<file path="src/rtl/senha_pkg.sv">
// Shared types for the PIN path: assembler packet, setup packet and the slot compare helper.
package senha_pkg;

  localparam logic [3:0] DIGIT_BLANK = 4'hE;

  typedef struct packed {
    logic [3:0][3:0] digits;
    logic            status;
  } pinPac_t;

  typedef struct packed {
    pinPac_t master_pin;
    pinPac_t pin1;
    pinPac_t pin2;
    pinPac_t pin3;
    pinPac_t pin4;
  } setupPac_t;

  // A slot matches only when it is valid, holds no blank digit and equals the entry.
  function automatic logic pin_eq(input logic [3:0][3:0] entry, input pinPac_t slot);
    logic blank;
    blank = 1'b0;
    for (int i = 0; i < 4; i++) begin
      if (slot.digits[i] == DIGIT_BLANK) blank = 1'b1;
    end
    return slot.status && !blank && (entry == slot.digits);
  endfunction

endpackage

</file>
<file path="src/rtl/gera_tick.sv">
// Prescaler producing a one-cycle strobe every CLK_FREQ_HZ enabled cycles.
module gera_tick #(
  parameter int CLK_FREQ_HZ = 10
) (
  input  logic clk,
  input  logic rst,
  input  logic en,
  input  logic clr,
  output logic tick
);

  localparam int W = (CLK_FREQ_HZ > 1) ? $clog2(CLK_FREQ_HZ) : 1;
  localparam logic [W-1:0] LAST = W'(CLK_FREQ_HZ - 1);

  logic [W-1:0] r_cnt;

  always_ff @(posedge clk or posedge rst) begin
    if (rst) begin
      r_cnt <= '0;
    end else if (clr) begin
      r_cnt <= '0;
    end else if (en) begin
      r_cnt <= (r_cnt == LAST) ? '0 : r_cnt + 1'b1;
    end
  end

  assign tick = en && !clr && (r_cnt == LAST);

endmodule

</file>
<file path="src/rtl/verifica_senha.sv">
// PIN checker: compares each completed entry with master/user slots, counts failures, times lockout.
module verifica_senha
  import senha_pkg::*;
#(
  parameter int CLK_FREQ_HZ = 10,
  parameter int MAX_TRIES   = 3,
  parameter int LOCK_S      = 10
) (
  input  logic      clk,
  input  logic      rst,
  input  logic      enable,
  input  pinPac_t   pin_in,
  input  setupPac_t data_setup,
  output logic      pin_ok,
  output logic      pin_fail,
  output logic      master_ok,
  output logic      locked,
  output logic [6:0] lock_remaining,
  output logic [2:0] fail_count,
  output logic [1:0] dbg_state
);

  typedef enum logic [1:0] {IDLE, COMPARE, RESULT, LOCKED} state_t;

  state_t          r_state;
  logic            r_status_d;
  logic [3:0][3:0] r_digits;
  logic            r_m_master;
  logic [3:0]      r_m_user;
  logic            r_pin_ok;
  logic            r_pin_fail;
  logic            r_master_ok;
  logic            r_locked;
  logic [6:0]      r_lock_rem;
  logic [2:0]      r_fail;

  logic       w_tick;
  logic       w_event;
  logic [2:0] w_fail_next;

  gera_tick #(.CLK_FREQ_HZ(CLK_FREQ_HZ)) u_tick (
    .clk  (clk),
    .rst  (rst),
    .en   (r_state == LOCKED),
    .clr  (r_state != LOCKED),
    .tick (w_tick)
  );

  assign w_event     = pin_in.status && !r_status_d;
  assign w_fail_next = (r_fail == 3'd7) ? 3'd7 : r_fail + 3'd1;

  // Valid/ready contract: pin_in is "valid" on the rising edge of its status bit; the block is
  // "ready" only in IDLE with enable=1, and events seen at any other time are simply dropped.
  always_ff @(posedge clk or posedge rst) begin
    if (rst) begin
      r_state     <= IDLE;
      r_status_d  <= 1'b0;
      r_digits    <= '0;
      r_m_master  <= 1'b0;
      r_m_user    <= '0;
      r_pin_ok    <= 1'b0;
      r_pin_fail  <= 1'b0;
      r_master_ok <= 1'b0;
      r_locked    <= 1'b0;
      r_lock_rem  <= '0;
      r_fail      <= '0;
    end else begin
      r_status_d  <= pin_in.status;
      r_pin_ok    <= 1'b0;
      r_pin_fail  <= 1'b0;
      r_master_ok <= 1'b0;
      case (r_state)
        IDLE: begin
          if (enable && w_event) begin
            r_digits <= pin_in.digits;
            r_state  <= COMPARE;
          end
        end
        COMPARE: begin
          if (!enable) begin
            r_state <= IDLE;
          end else begin
            r_m_master <= pin_eq(r_digits, data_setup.master_pin);
            r_m_user   <= {pin_eq(r_digits, data_setup.pin4), pin_eq(r_digits, data_setup.pin3),
                           pin_eq(r_digits, data_setup.pin2), pin_eq(r_digits, data_setup.pin1)};
            r_state    <= RESULT;
          end
        end
        RESULT: begin
          if (!enable) begin
            r_state <= IDLE;
          end else if (r_m_master || (|r_m_user)) begin
            r_pin_ok    <= 1'b1;
            r_master_ok <= r_m_master;
            r_fail      <= '0;
            r_state     <= IDLE;
          end else begin
            r_pin_fail <= 1'b1;
            r_fail     <= w_fail_next;
            // A count already at/above the limit relocks on every further failure.
            if (int'(w_fail_next) >= MAX_TRIES) begin
              r_locked   <= 1'b1;
              r_lock_rem <= 7'(LOCK_S);
              r_state    <= LOCKED;
            end else begin
              r_state <= IDLE;
            end
          end
        end
        LOCKED: begin
          if (w_tick) begin
            if (r_lock_rem <= 7'd1) begin
              r_lock_rem <= '0;
              r_locked   <= 1'b0;
              r_state    <= IDLE;
            end else begin
              r_lock_rem <= r_lock_rem - 7'd1;
            end
          end
        end
        default: r_state <= IDLE;
      endcase
    end
  end

  assign pin_ok         = r_pin_ok;
  assign pin_fail       = r_pin_fail;
  assign master_ok      = r_master_ok;
  assign locked         = r_locked;
  assign lock_remaining = r_lock_rem;
  assign fail_count     = r_fail;
  assign dbg_state      = r_state;

endmodule
</file>
<file path="config.mk">
export PLATFORM = asap7
export DESIGN_NAME = verifica_senha
export DESIGN_NICKNAME = d
export VERILOG_FILES = /design/src/rtl/senha_pkg.sv /design/src/rtl/gera_tick.sv /design/src/rtl/verifica_senha.sv
export SDC_FILE = /design/constraint.sdc
export NUM_CORES = 1
export LEC_CHECK = 0
export BUFFER_PORTS_ARGS = -buffer_cell BUFx4_ASAP7_75t_R
export CORE_MARGIN = 2
export CORE_UTILIZATION = 35
export CORNER = BC
export CTS_CLUSTER_DIAMETER = 25
export DETAILED_ROUTE_END_ITERATION = 12
export GPL_ROUTABILITY_DRIVEN = 0
export PLACE_DENSITY = 0.69
export SYNTH_ARGS = -nofsm -noshare
export SYNTH_HDL_FRONTEND = slang
export SYNTH_SLANG_ARGS = --single-unit
</file>
<file path="constraint.sdc">
# times in ps, capacitances in fF
create_clock -name clk -period 530 [get_ports clk]
set_input_delay 53 -clock clk [delete_from_list [all_inputs] [get_ports clk]]
set_output_delay 53 -clock clk [all_outputs]
set_load 10 [all_outputs]
</file>
; Word level (Yosys, flattened, before mapping)
; Cells that the tools add are included.
[totals]
mem_bits_ro = 0
word_cells = 153
latch_bits = 0
ff_bits = 42
ramBits = 0
in_bits = 105
memories = 0
[op_classes]
n_eq_ne = 37
order_cmp = 2
n_bitwise = 0
reduce_logical = 32
add_sub_neg = 3
div_mod_pow = 0
mux = 64
shift = 0
n_mul = 0
[op_table]
columns = op, n
row1 = $eq 4x4->1 const B, 21
row2 = $eq 16x16->1, 5
row3 = $mux 1, 44
row4 = $mux 7, 5
row5 = $logic_and 1x1->1, 14
row6 = $mux 2, 7
row7 = $ne 2x2->1 const B, 7
row8 = $pmux 7 s2, 1
row9 = $mux 4, 3
row10 = $pmux 2 s4, 1
row11 = $le 7x1->1 const B, 1
row12 = $logic_not 1->1, 7
row13 = $sub 7x1->7 const B, 1
row14 = $mux 3, 2
row15 = $reduce_and 2->1, 3
row16 = $reduce_and 6->1, 1
row17 = $reduce_and 5->1, 1
row18 = $add 4x1->4 const B, 1
row19 = $eq 2x2->1 const B, 2
row20 = $reduce_bool 2->1, 2
row21 = $reduce_or 4->1, 1
row22 = $add 3x1->3 const B, 1
row23 = $eq 3x3->1 const B, 1
row24 = $ge 3x2->1 const B, 1
row25 = 5 further kinds, 5

; Longest topological paths before layout
; Gate-level depths: netlist (run 1).
[logic_depth]
word_depth = 10
mapped_depth = 6
mapped_depth_nobuf = 5

; Cells and area by module
; A second synthesis (run 1) with hierarchy kept.
[hier_totals]
hier_cells = 379
hier_area_um2 = 50.286
[modules_own_cells]
columns = module, area_each_um2, instances, cells_each, seq_area_each_um2
row1 = verifica_senha, 46.831, 1, 353, 14.405
row2 = gera_tick, 3.455, 1, 26, 1.516

; Worst setup path before layout (run 1)
; OpenSTA, ideal clock, no wires.
[synth_timing]
kind = register to register
from = register r_state[0], in the netlist dbg_state[0]
to = register r_m_user[1]
t_arrival_ps = 177.2
required_ps = 515.1
slack_ps = 337.9
n_path_buf = 0
synth_period_minus_slack_ps = 192.1
stages_incl_launch_ff = 6
setup_time_ps = 14.9
path_cell_list = DFFASRHQNx1 > INVx3 > AND3x2 > AND5x1 > OA211x2 > AO32x1
[synth_via]
elab_chain_cells = 2
[synth_lines]
columns = element, line_no
row1 = start: declaration, verifica_senha.sv:25  ; state_t r_state;
row2 = start signal: assignment, verifica_senha.sv:56  ; r_state <= IDLE;
row3 = start signal: assignment, verifica_senha.sv:76  ; r_state <= COMPARE;
row4 = start signal: assignment, verifica_senha.sv:81  ; r_state <= IDLE;
row5 = $eq 2x1->1, verifica_senha.sv:72  ; case (r_state)
row6 = $reduce_and 2->1 (no source line), --
row7 = end signal: assignment, verifica_senha.sv:84  ; r_m_user <= {pin_eq(r_digits, data_setup.pin4), pin_eq(r_digits, data_setup.pin3),
row8 = end: declaration, verifica_senha.sv:29  ; logic [3:0] r_m_user;
; Every way passes these cells.
; A chain may end at the register's enable or synchronous reset.

; Worst setup path in the final report (run 1)
[layout_timing]
from = register r_digits[2] (netlist bit)
to = register r_m_user[3]
[layout_via]
elab_chain_cells = 2
[layout_lines]
columns = element, line_no
row1 = start: declaration, verifica_senha.sv:27  ; logic [3:0][3:0] r_digits;
row2 = start signal: assignment, verifica_senha.sv:75  ; r_digits <= pin_in.digits;
row3 = $eq 16x16->1, senha_pkg.sv:26  ; return slot.status && !blank && (entry == slot.digits);
row4 = $logic_and 1x1->1, senha_pkg.sv:26
; Every way passes these cells.

==> results of run 1 <==
layer usage:
metal  vias to the layer above  track usage [%]  routed length, um
M4                          73             3.73                197
M6                           0                0                  0
M7                           -                0                  0
M1                        1565                -                  -
M2                        2256             14.4                500
M3                         301             14.1                689
M5                           0             2.77                 99
flip-flops by register name (all words and copies together), names as in the netlist:
register,count
r_m_user,4
u_tick.r_cnt,4
locked,1
master_ok,1
fail_count,3
r_status_d,1
r_m_master,1
pin_ok,1
pin_fail,1
dbg_state,2
lock_remaining,7
r_digits,16
layout make-up:
| cell class | instances | area share (%) |
|---|---|---|
| multi-input cells | 260 | 44.9 |
| tie cells | 42 | 2.84 |
| clock buffers | 7 | 1.01 |
| repair buffers | 121 | 19.1 |
| well taps | 86 | 3.88 |
| flip-flops and latches | 42 | 24.6 |
| clock inverters | 1 | 0.113 |
| inverters | 51 | 3.56 |
per-stage QoR:
stage          cell area [um^2]  setup WS (ps)  power [mW]  util (%)
2_1_floorplan              50.9            338       0.559         -
3_3_place_gp               63.9            330       0.616      46.8
3_5_place_dp               63.9            328       0.620      46.8
4_1_cts                    64.7            326       0.686      47.3
5_1_grt                    64.7            321       0.707      47.3
6_report                   64.7            324       0.687      47.3
synthesized netlist by cell type (all sizes together):
master / instances
BUF: 19
AO221: 3
AOI221: 2
NOR2: 13
OA211: 10
OAI21: 7
OR5: 5
OA222: 1
NAND2: 35
AOI21: 4
AOI22: 5
XOR2: 14
AO22: 11
INV: 51
AND5: 3
AND2: 9
OR3: 11
OA22: 6
OA21: 30
OAI22: 9
AO32: 2
AO21: 24
AND3: 14
XNOR2: 18
AND4: 10
TIEHI: 1
OR4: 11
OR2: 3
DFFASRHQN: 42
worst paths after layout:
path | start | cells past startpoint | slack [ps] | end
max | r_digits[2] | 5 | 324 | r_m_user[3]
min | pin_in[0] | 1 | 14 | r_status_d
max reg2reg | r_digits[2] | 5 | 324 | r_m_user[3]
min reg2reg | r_m_user[0] | 1 | 39 | r_m_user[0]
max in group asynchronous | rst | 3 | 460 | u_tick.r_cnt[1]
min in group asynchronous | rst | 3 | 39 | r_digits[15]
power by group:
part | switching (mW) | internal (mW)
Clock | 0.0391 | 0.0285
Combinational | 0.140 | 0.227
Sequential | 0.107 | 0.146
critical path: cells and delay by family (launching register included):
kind,cells,cell delay [ps]
AO/OA/AOI/OAI,2,20
AND/OR/NAND/NOR,2,61
flip-flops,1,74
XOR/XNOR,1,37
logic make-up after synthesis:
group | Yosys count | share of synthesized area (%)
other cells | 1 | 0.0890
compound gates | 114 | 26.9
buf+inv | 70 | 8.40
flops | 42 | 32.4
simple gates | 114 | 21.7
xor+xnor | 32 | 10.5
==> metrics.csv, run 1 <==
metric,value,unit
post-place-cells,602,
post-route-period-util,38.8,%
layout_common_cells,"BUFx4 (125), INVx1 (48), DFFASRHQNx1 (42), TIEHIx1 (42), NAND2x1 (34)",
synth_top_area_share,32.4,%
cp_max_fo,10,
fin_nets,628,
numCtsBuffers,5,
cts_resized,0,
ant_nets,0,
drc,0,
via_per_inst,6.88,
clk_pin_slew_worst_paths,19,ps
nFillCells,728,
period_needed,206,ps
antenna_cells,0,
fmax,4870,MHz
ff_latch_area,15.9,um^2
tns,0,ps
avgRoutedWirePerCell,2.44,um
skew,2.82,ps
critPathKind,reg -> reg,
cp.required,559,ps
syn_avg_cell_area,0.132,um^2
vias,4195,
cts_max_path_buffers,2,
drtIter0Drc,150,
yosys.area.top_type,DFFASRHQNx1,
htree_levels,2,
outcome,finished clean,
yosysUniqueCellTypes,40,
die_h,15.8,um
worst_hold_path_type,in -> reg,
ys_seq_elements,42,
final_common_cell,BUFx4,
yosysWarnings,1,
max_cap_viol_count,0,
cts_tree,done,
postCtsSetupBuffers,0,
coreArea,137,um^2
grt_pass1_vias,4063,
synth-seq-area-share,32.4,%
grt_max_degree,43,
cts_root_buf,BUFx4,
insertion_delay,42,ps
drive_gt1_share,42.7,%
tightest_slew,109,ps
die_w,15.8,um
wirelength,1.49,mm
synth.area.top_cells,"DFFASRHQNx1 (32%), OA21x2 (6.2%), NAND2x1 (6.1%)",
die_area,251,um^2
cts_hold_repair.buffers,0,
hold_slack,14.1,ps
rsz0062_at_grt,no,
max_slew_margin,65.8,%
setup_viol,0,
grt_first_pass_wirelength,2.23,mm
grt-ovfl-total,0,
clock_sinks,42,
crit_path_end_kind,register,
p_per_area,10600,nW/um^2
syn-cell-area,49.1,um^2
hold_viol_final,0,
arrival,235,ps
std_cell_rows,43,
io_pins,121,
ir_worst_vdd,3.58,mV
report.final.slew_viol_count,0,
numPortBuffers,120,
crit_chain,XOR2x2 > OAI21x1 > OR4x1 > OR5x1 > OAI22x1,
start_util,36.0,%
multi_input_comb_area,29.0,um^2
slowest_stage,DFFASRHQNx1,
start_kind,register,
grt_usage,7.14,%
fin_cells,610,
dp_hpwl,1.25,mm
synthCells,373,
leakagePower,36.7,nW
dr.pass1.iters,4,
slowest_delay,74,ps
synthToLayoutAreaGrowth,31.6,%
No activity file was read; power rests on OpenSTA's default activity.
==> run 2: changes to the inputs <==
--- a/config.mk
+++ b/config.mk
@@ -5,6 +5,7 @@
 export SDC_FILE = /design/constraint.sdc
 export NUM_CORES = 1
 export LEC_CHECK = 0
+export ABC_AREA = 1
 export BUFFER_PORTS_ARGS = -buffer_cell BUFx4_ASAP7_75t_R
 export CORE_MARGIN = 2
 export CORE_UTILIZATION = 35
@@ -12,7 +13,7 @@
 export CTS_CLUSTER_DIAMETER = 25
 export DETAILED_ROUTE_END_ITERATION = 12
 export GPL_ROUTABILITY_DRIVEN = 0
-export PLACE_DENSITY = 0.69
+export PLACE_DENSITY = 0.7
 export SYNTH_ARGS = -nofsm -noshare
 export SYNTH_HDL_FRONTEND = slang
 export SYNTH_SLANG_ARGS = --single-unit
==> constraint.sdc (replaced) <==
# times in ps, capacitances in fF
create_clock -name clk -period 170 [get_ports clk]
set_input_delay 17 -clock clk [delete_from_list [all_inputs] [get_ports clk]]
set_output_delay 17 -clock clk [all_outputs]
set_load 10 [all_outputs]
==> metrics.csv, run 2 <==
metric,value,unit
final_common_cell,BUFx4,
cts_root_buf,BUFx4,
hold_slack,2.11,ps
synth_most_common_cell,NAND2x1,
yosysUniqueCellTypes,30,
crit_chain,BUFx3 > INVx5 > NAND2x2 > INVx3 > NAND2x2 > NAND2x2 > OA21x2,
insertion_delay,44,ps
p_per_area,9510,nW/um^2
clock_sinks,42,
outcome,finished clean,
largest_reg_flops,16,
worst_hold_path_type,in -> reg,
grt_pass1_vias,4916,
tightest_slew,74.0,ps
start_kind,register,
max_slew_margin,76.9,%
hold_start,data_setup[59],
cts_tree,done,
std_cell_rows,48,
drive_gt1_share,38.6,%
grt_usage,6.67,%
fmax,6040,MHz
ir_worst_vdd,3.74,mV
setup_viol,0,
report.final.slew_viol_count,0,
place_ws,2.34,ps
clk_pin_slew_worst_paths,20,ps
yosysWarnings,1,
coreArea,169,um^2
multi_input_comb_area,39.7,um^2
worst_path_most_repeated_cell,NAND2x2,
avgRoutedWirePerCell,2.00,um
critical-path-top-delay-family,flip-flops,
rsz0062_at_grt,yes,
fin_nets,819,
largest-register,r_digits,
wirelength,1.62,mm
leakagePower,55.6,nW
worst-path-buf-inv,3,
max_cap_viol_count,0,
antenna_cells,0,
r2r_start,dbg_state[1],
die_h,17.1,um
layout_common_cells,"BUFx4 (125), NAND2x1 (99), NOR2x1 (79)",
synth_ff_type,DFFASRHQNx1,
yosys.area.top_type,DFFASRHQNx1,
ys_seq_elements,42,
cp_max_fo,7,
grt_first_pass_wirelength,2.51,mm
drc,0,
arrival,195,ps
die_w,17.1,um
ff_latch_area,15.9,um^2
synth.area.top_cells,"DFFASRHQNx1 (26%), NAND2x1 (14%), NOR2x1 (11%)",
hold_viol_final,0,
grt-ovfl-total,0,
synthToLayoutAreaGrowth,36.0,%
period_needed,165,ps
htree_levels,2,
synthCells,504,
cts_max_path_buffers,2,
dr.pass1.iters,4,
synth-seq-area-share,26.3,%
syn-cell-area,60.4,um^2
die_area,294,um^2
nFillCells,881,
critPathKind,reg -> reg,
setup_ws,4.52,ps
dp_hpwl,1.44,mm
post-route-period-util,97.3,%
grt_max_degree,24,
via_per_inst,6.00,
io_pins,121,
crit_path_start,dbg_state[1],
synth_top_area_share,26.3,%
numPortBuffers,120,
ant_nets,0,
syn_avg_cell_area,0.120,um^2
cp.required,200,ps
ys_async_sr_fraction,100,%
start_util,35.7,%
crit_path_end_kind,register,
numCtsBuffers,5,
slowest_stage,DFFASRHQNx1,
skew,3.35,ps
slowest_delay,48,ps
synthTopCellsByCount,"NAND2x1 (99), NOR2x1 (79), INVx1 (62)",
drtIter0Drc,62,
vias,4865,
## run 2: changes by cell type after synthesis, moves of 10 or more
cell     delta
OAI21x1    +23
AND2x2     +16
OA211x2    -10
INVx1      +14
NAND3x1    +20
NOR2x1     +66
NAND2x1    +65
OR4x1      -10
AOI21x1    +19
AO21x1     -18
## run 2: kinds of logic (layout without fill, tap and decap cells)
family                 Yosys count  in the layout  synth area share [%]
AND/OR/NAND/NOR                253            253                  41.0
AO/OA/AOI/OAI                  105            105                  20.4
buffers and inverters           87            257                  7.91
flip-flops                      42             42                  26.3
XOR/XNOR                        16             16                  4.25
other                            1             42                0.0724
## run 2: final timing paths
| kind | end | slack [ps] | cells after the start |
|---|---|---|---|
| setup / recovery | lock_remaining[3] | 5 | 7 |
| hold / removal | r_m_user[0] | 2 | 4 |
| setup reg to reg | lock_remaining[3] | 5 | 7 |
| hold reg to reg | lock_remaining[6] | 42 | 1 |
| max in group asynchronous | lock_remaining[3] | 111 | 4 |
| min in group asynchronous | r_digits[3] | 5 | 3 |
## run 2: cell type report
| type | instances | area share (%) |
|---|---|---|
| flip-flops and latches | 42 | 19.4 |
| inverters | 66 | 3.69 |
| clock buffers | 8 | 1.21 |
| multi-input cells | 374 | 48.3 |
| well taps | 96 | 3.41 |
| repair buffers | 183 | 21.8 |
| tie cells | 42 | 2.23 |
## run 2: report_power, final
group	switching (mW)	internal (mW)
clock network	0.120	0.144
logic	0.114	0.125
registers	0.000273	0.279
## run 2: timing repair
item	CTS	global route
pin swaps	0	4
hold endpoints to repair	27	0
endpoints found under the setup margin	8	11
resized for setup	0	0
hold buffers	20	0
cloned	0	1
setup buffers	2	0
## run 2: through the flow
| stage | power (mW) | utilization (%) | cells | TNS [ps] | instance area, um^2 |
|---|---|---|---|---|---|
| 6_report | 0.782 | 48.5 | 811 | 0 | 82.2 |
| 5_1_grt | 0.806 | 48.5 | 811 | -0.157 | 82.2 |
| 4_1_cts | 0.786 | 48.5 | 810 | 0 | 82.1 |
| 3_5_place_dp | 0.516 | 46.9 | 780 | 0 | 79.5 |
| 3_3_place_gp | 0.514 | 46.9 | 780 | 0 | 79.5 |
| 2_1_floorplan | 0.387 | - | 545 | -53.1 | 62.5 |
## run 2: worst min-delay path, stage by stage
cell	delay (ps)
BUFx4	16
AOI21x1	8
NAND2x1	10
OAI21x1	6
## run 2: layer usage
metal  GRT usage (%)  routed length, um
M7                 0                  0
M6                 0                  0
M5              3.32                128
M4              2.92                160
M3              14.1                809
M2              12.1                527
==> run 3: changes to the inputs <==
--- a/config.mk
+++ b/config.mk
@@ -7,13 +7,14 @@
 export LEC_CHECK = 0
 export ABC_AREA = 1
 export BUFFER_PORTS_ARGS = -buffer_cell BUFx4_ASAP7_75t_R
+export CORE_ASPECT_RATIO = 0.75
 export CORE_MARGIN = 2
-export CORE_UTILIZATION = 35
+export CORE_UTILIZATION = 50
 export CORNER = BC
 export CTS_CLUSTER_DIAMETER = 25
 export DETAILED_ROUTE_END_ITERATION = 12
 export GPL_ROUTABILITY_DRIVEN = 0
-export PLACE_DENSITY = 0.7
+export PLACE_DENSITY = 0.9
 export SYNTH_ARGS = -nofsm -noshare
 export SYNTH_HDL_FRONTEND = slang
 export SYNTH_SLANG_ARGS = --single-unit
==> metrics.csv, run 3 (same netlist as run 2, synthesis figures left out) <==
metric,value,unit
outcome,finished clean,
grt_pass1_vias,4926,
via_per_inst,6.76,
cp_max_fo,7,
max_cap_viol_count,0,
tightest_slew,103,ps
holdPathStages,3,
cts_tree,done,
hold_start,pin_in[0],
final_common_cell,BUFx4,
std_cell_rows,34,
start_util,52.1,%
coreArea,116,um^2
period_needed,169,ps
post-route-util,71.0,%
hold_slack,2.49,ps
ir_worst_vdd,6.12,mV
io_pins,121,
grt_max_degree,43,
reg2reg_slack,0.5,ps
insertion_delay,42,ps
hold_end,r_status_d,
hold_viol_final,0,
regToRegEndpoint,lock_remaining[3],
die_w,16.7,um
layout_common_cells,"BUFx4 (125), NAND2x1 (96), NOR2x1 (78)",
wirelength,1.71,mm
synthToLayoutAreaGrowth,36.3,%
clk_pin_slew_worst_paths,19,ps
die_h,13.5,um
worst_hold_path_type,in -> reg,
power,0.797,mW
max_slew_margin,67.7,%
drtIter0Drc,108,
htree_levels,2,
fmax,5900,MHz
drive_gt1_share,39.7,%
critPathKind,reg -> reg,
p_per_area,9670,nW/um^2
die_area,226,um^2
drc,0,
fin_cells,789,
fin_nets,825,
report.final.slew_viol_count,0,
setup_viol,0,
r2r_start,dbg_state[1],
numCtsBuffers,5,
cts_max_path_buffers,2,
rsz0062_at_grt,yes,
grt_usage,8.79,%
crit_path_start,dbg_state[1],
cp.required,199,ps
antenna_cells,0,
grt_first_pass_wirelength,2.55,mm
dr.pass1.iters,4,
cts_root_buf,BUFx4,
r2r_cells,7,
clock_sinks,42,
leakagePower,57.4,nW
arrival,199,ps
post-place-cells,746,
tns,0,ps
largest-register,r_digits,
grt-ovfl-total,0,
largest_reg_flops,16,
post-route-period-util,99.7,%
crit_path_end_kind,register,
avgRoutedWirePerCell,2.17,um
numPortBuffers,120,
start_kind,register,
ant_nets,0,
skew,2.48,ps
dp_hpwl,1.40,mm
vias,5331,
==> run 3: cell count changes in the layout (fill, tap and decap cells not counted), sizes merged <==
| cell | before | now |
|---|---|---|
| BUF | 191 | 196 |
| INV | 66 | 67 |
==> run 3: worst max path at each step <==
stage / to / slack (ps) / cells after the start
floorplan: lock_remaining[3] / -11 / 6
global placement: r_digits[11] / 5 / 6
detailed placement: dbg_state[1] / 2 / 7
CTS: r_digits[11] / -0.9 / 6
global route: lock_remaining[3] / -2 / 7
finish: lock_remaining[3] / 0.5 / 7
==> run 3: worst max-delay path, cell delays in order, from the launching register on <==
cell and delay [ps]:
DFFASRHQNx1 47, BUFx6f 18, INVx5 8, NAND2x2 12, INVx3 12, NAND2x2 13
NAND2x2 22, OA21x2 22
==> run 3: final cells by class <==
| type | instances | area, um^2 |
|---|---|---|
| multi-input combinational | 374 | 39.9 |
| fill | 509 | 33.6 |
| timing repair buffer | 189 | 18.6 |
| sequential | 42 | 15.9 |
| inverter | 66 | 3.03 |
| tap | 68 | 1.98 |
| tie | 42 | 1.84 |
| clock buffer | 7 | 0.977 |
| clock inverter | 1 | 0.0729 |
==> run 3: metrics by stage <==
step | area, um^2 | setup WS (ps)
finish | 82.4 | 0.509
global route | 82.4 | -2.43
floorplan | 62.5 | -11.1
global placement | 78.0 | 5.37
CTS | 80.5 | -0.935
detailed placement | 78.0 | 2.06
==> run 3: power breakdown <==
group          internal [mW]  switching (mW)
Sequential             0.279        0.000288
Combinational          0.124           0.114
Clock                  0.153           0.127
==> run 3: what timing repair did <==
action,CTS,global route
hold endpoints to repair,17,1
cloned,0,1
gates resized for setup,0,7
setup buffers,1,14
setup endpoints to repair,6,24
pin swaps,0,7
hold buffers,18,1
==> run 3: routing by layer <==
layer | up-vias | track usage, % | routed length, um
M7 | - | 0 | 0
M6 | 0 | 0 | 0
M5 | 0 | 2.95 | 109
M4 | 105 | 2.39 | 232
M3 | 487 | 17.8 | 796
M2 | 2762 | 19.6 | 570
M1 | 1977 | - | -
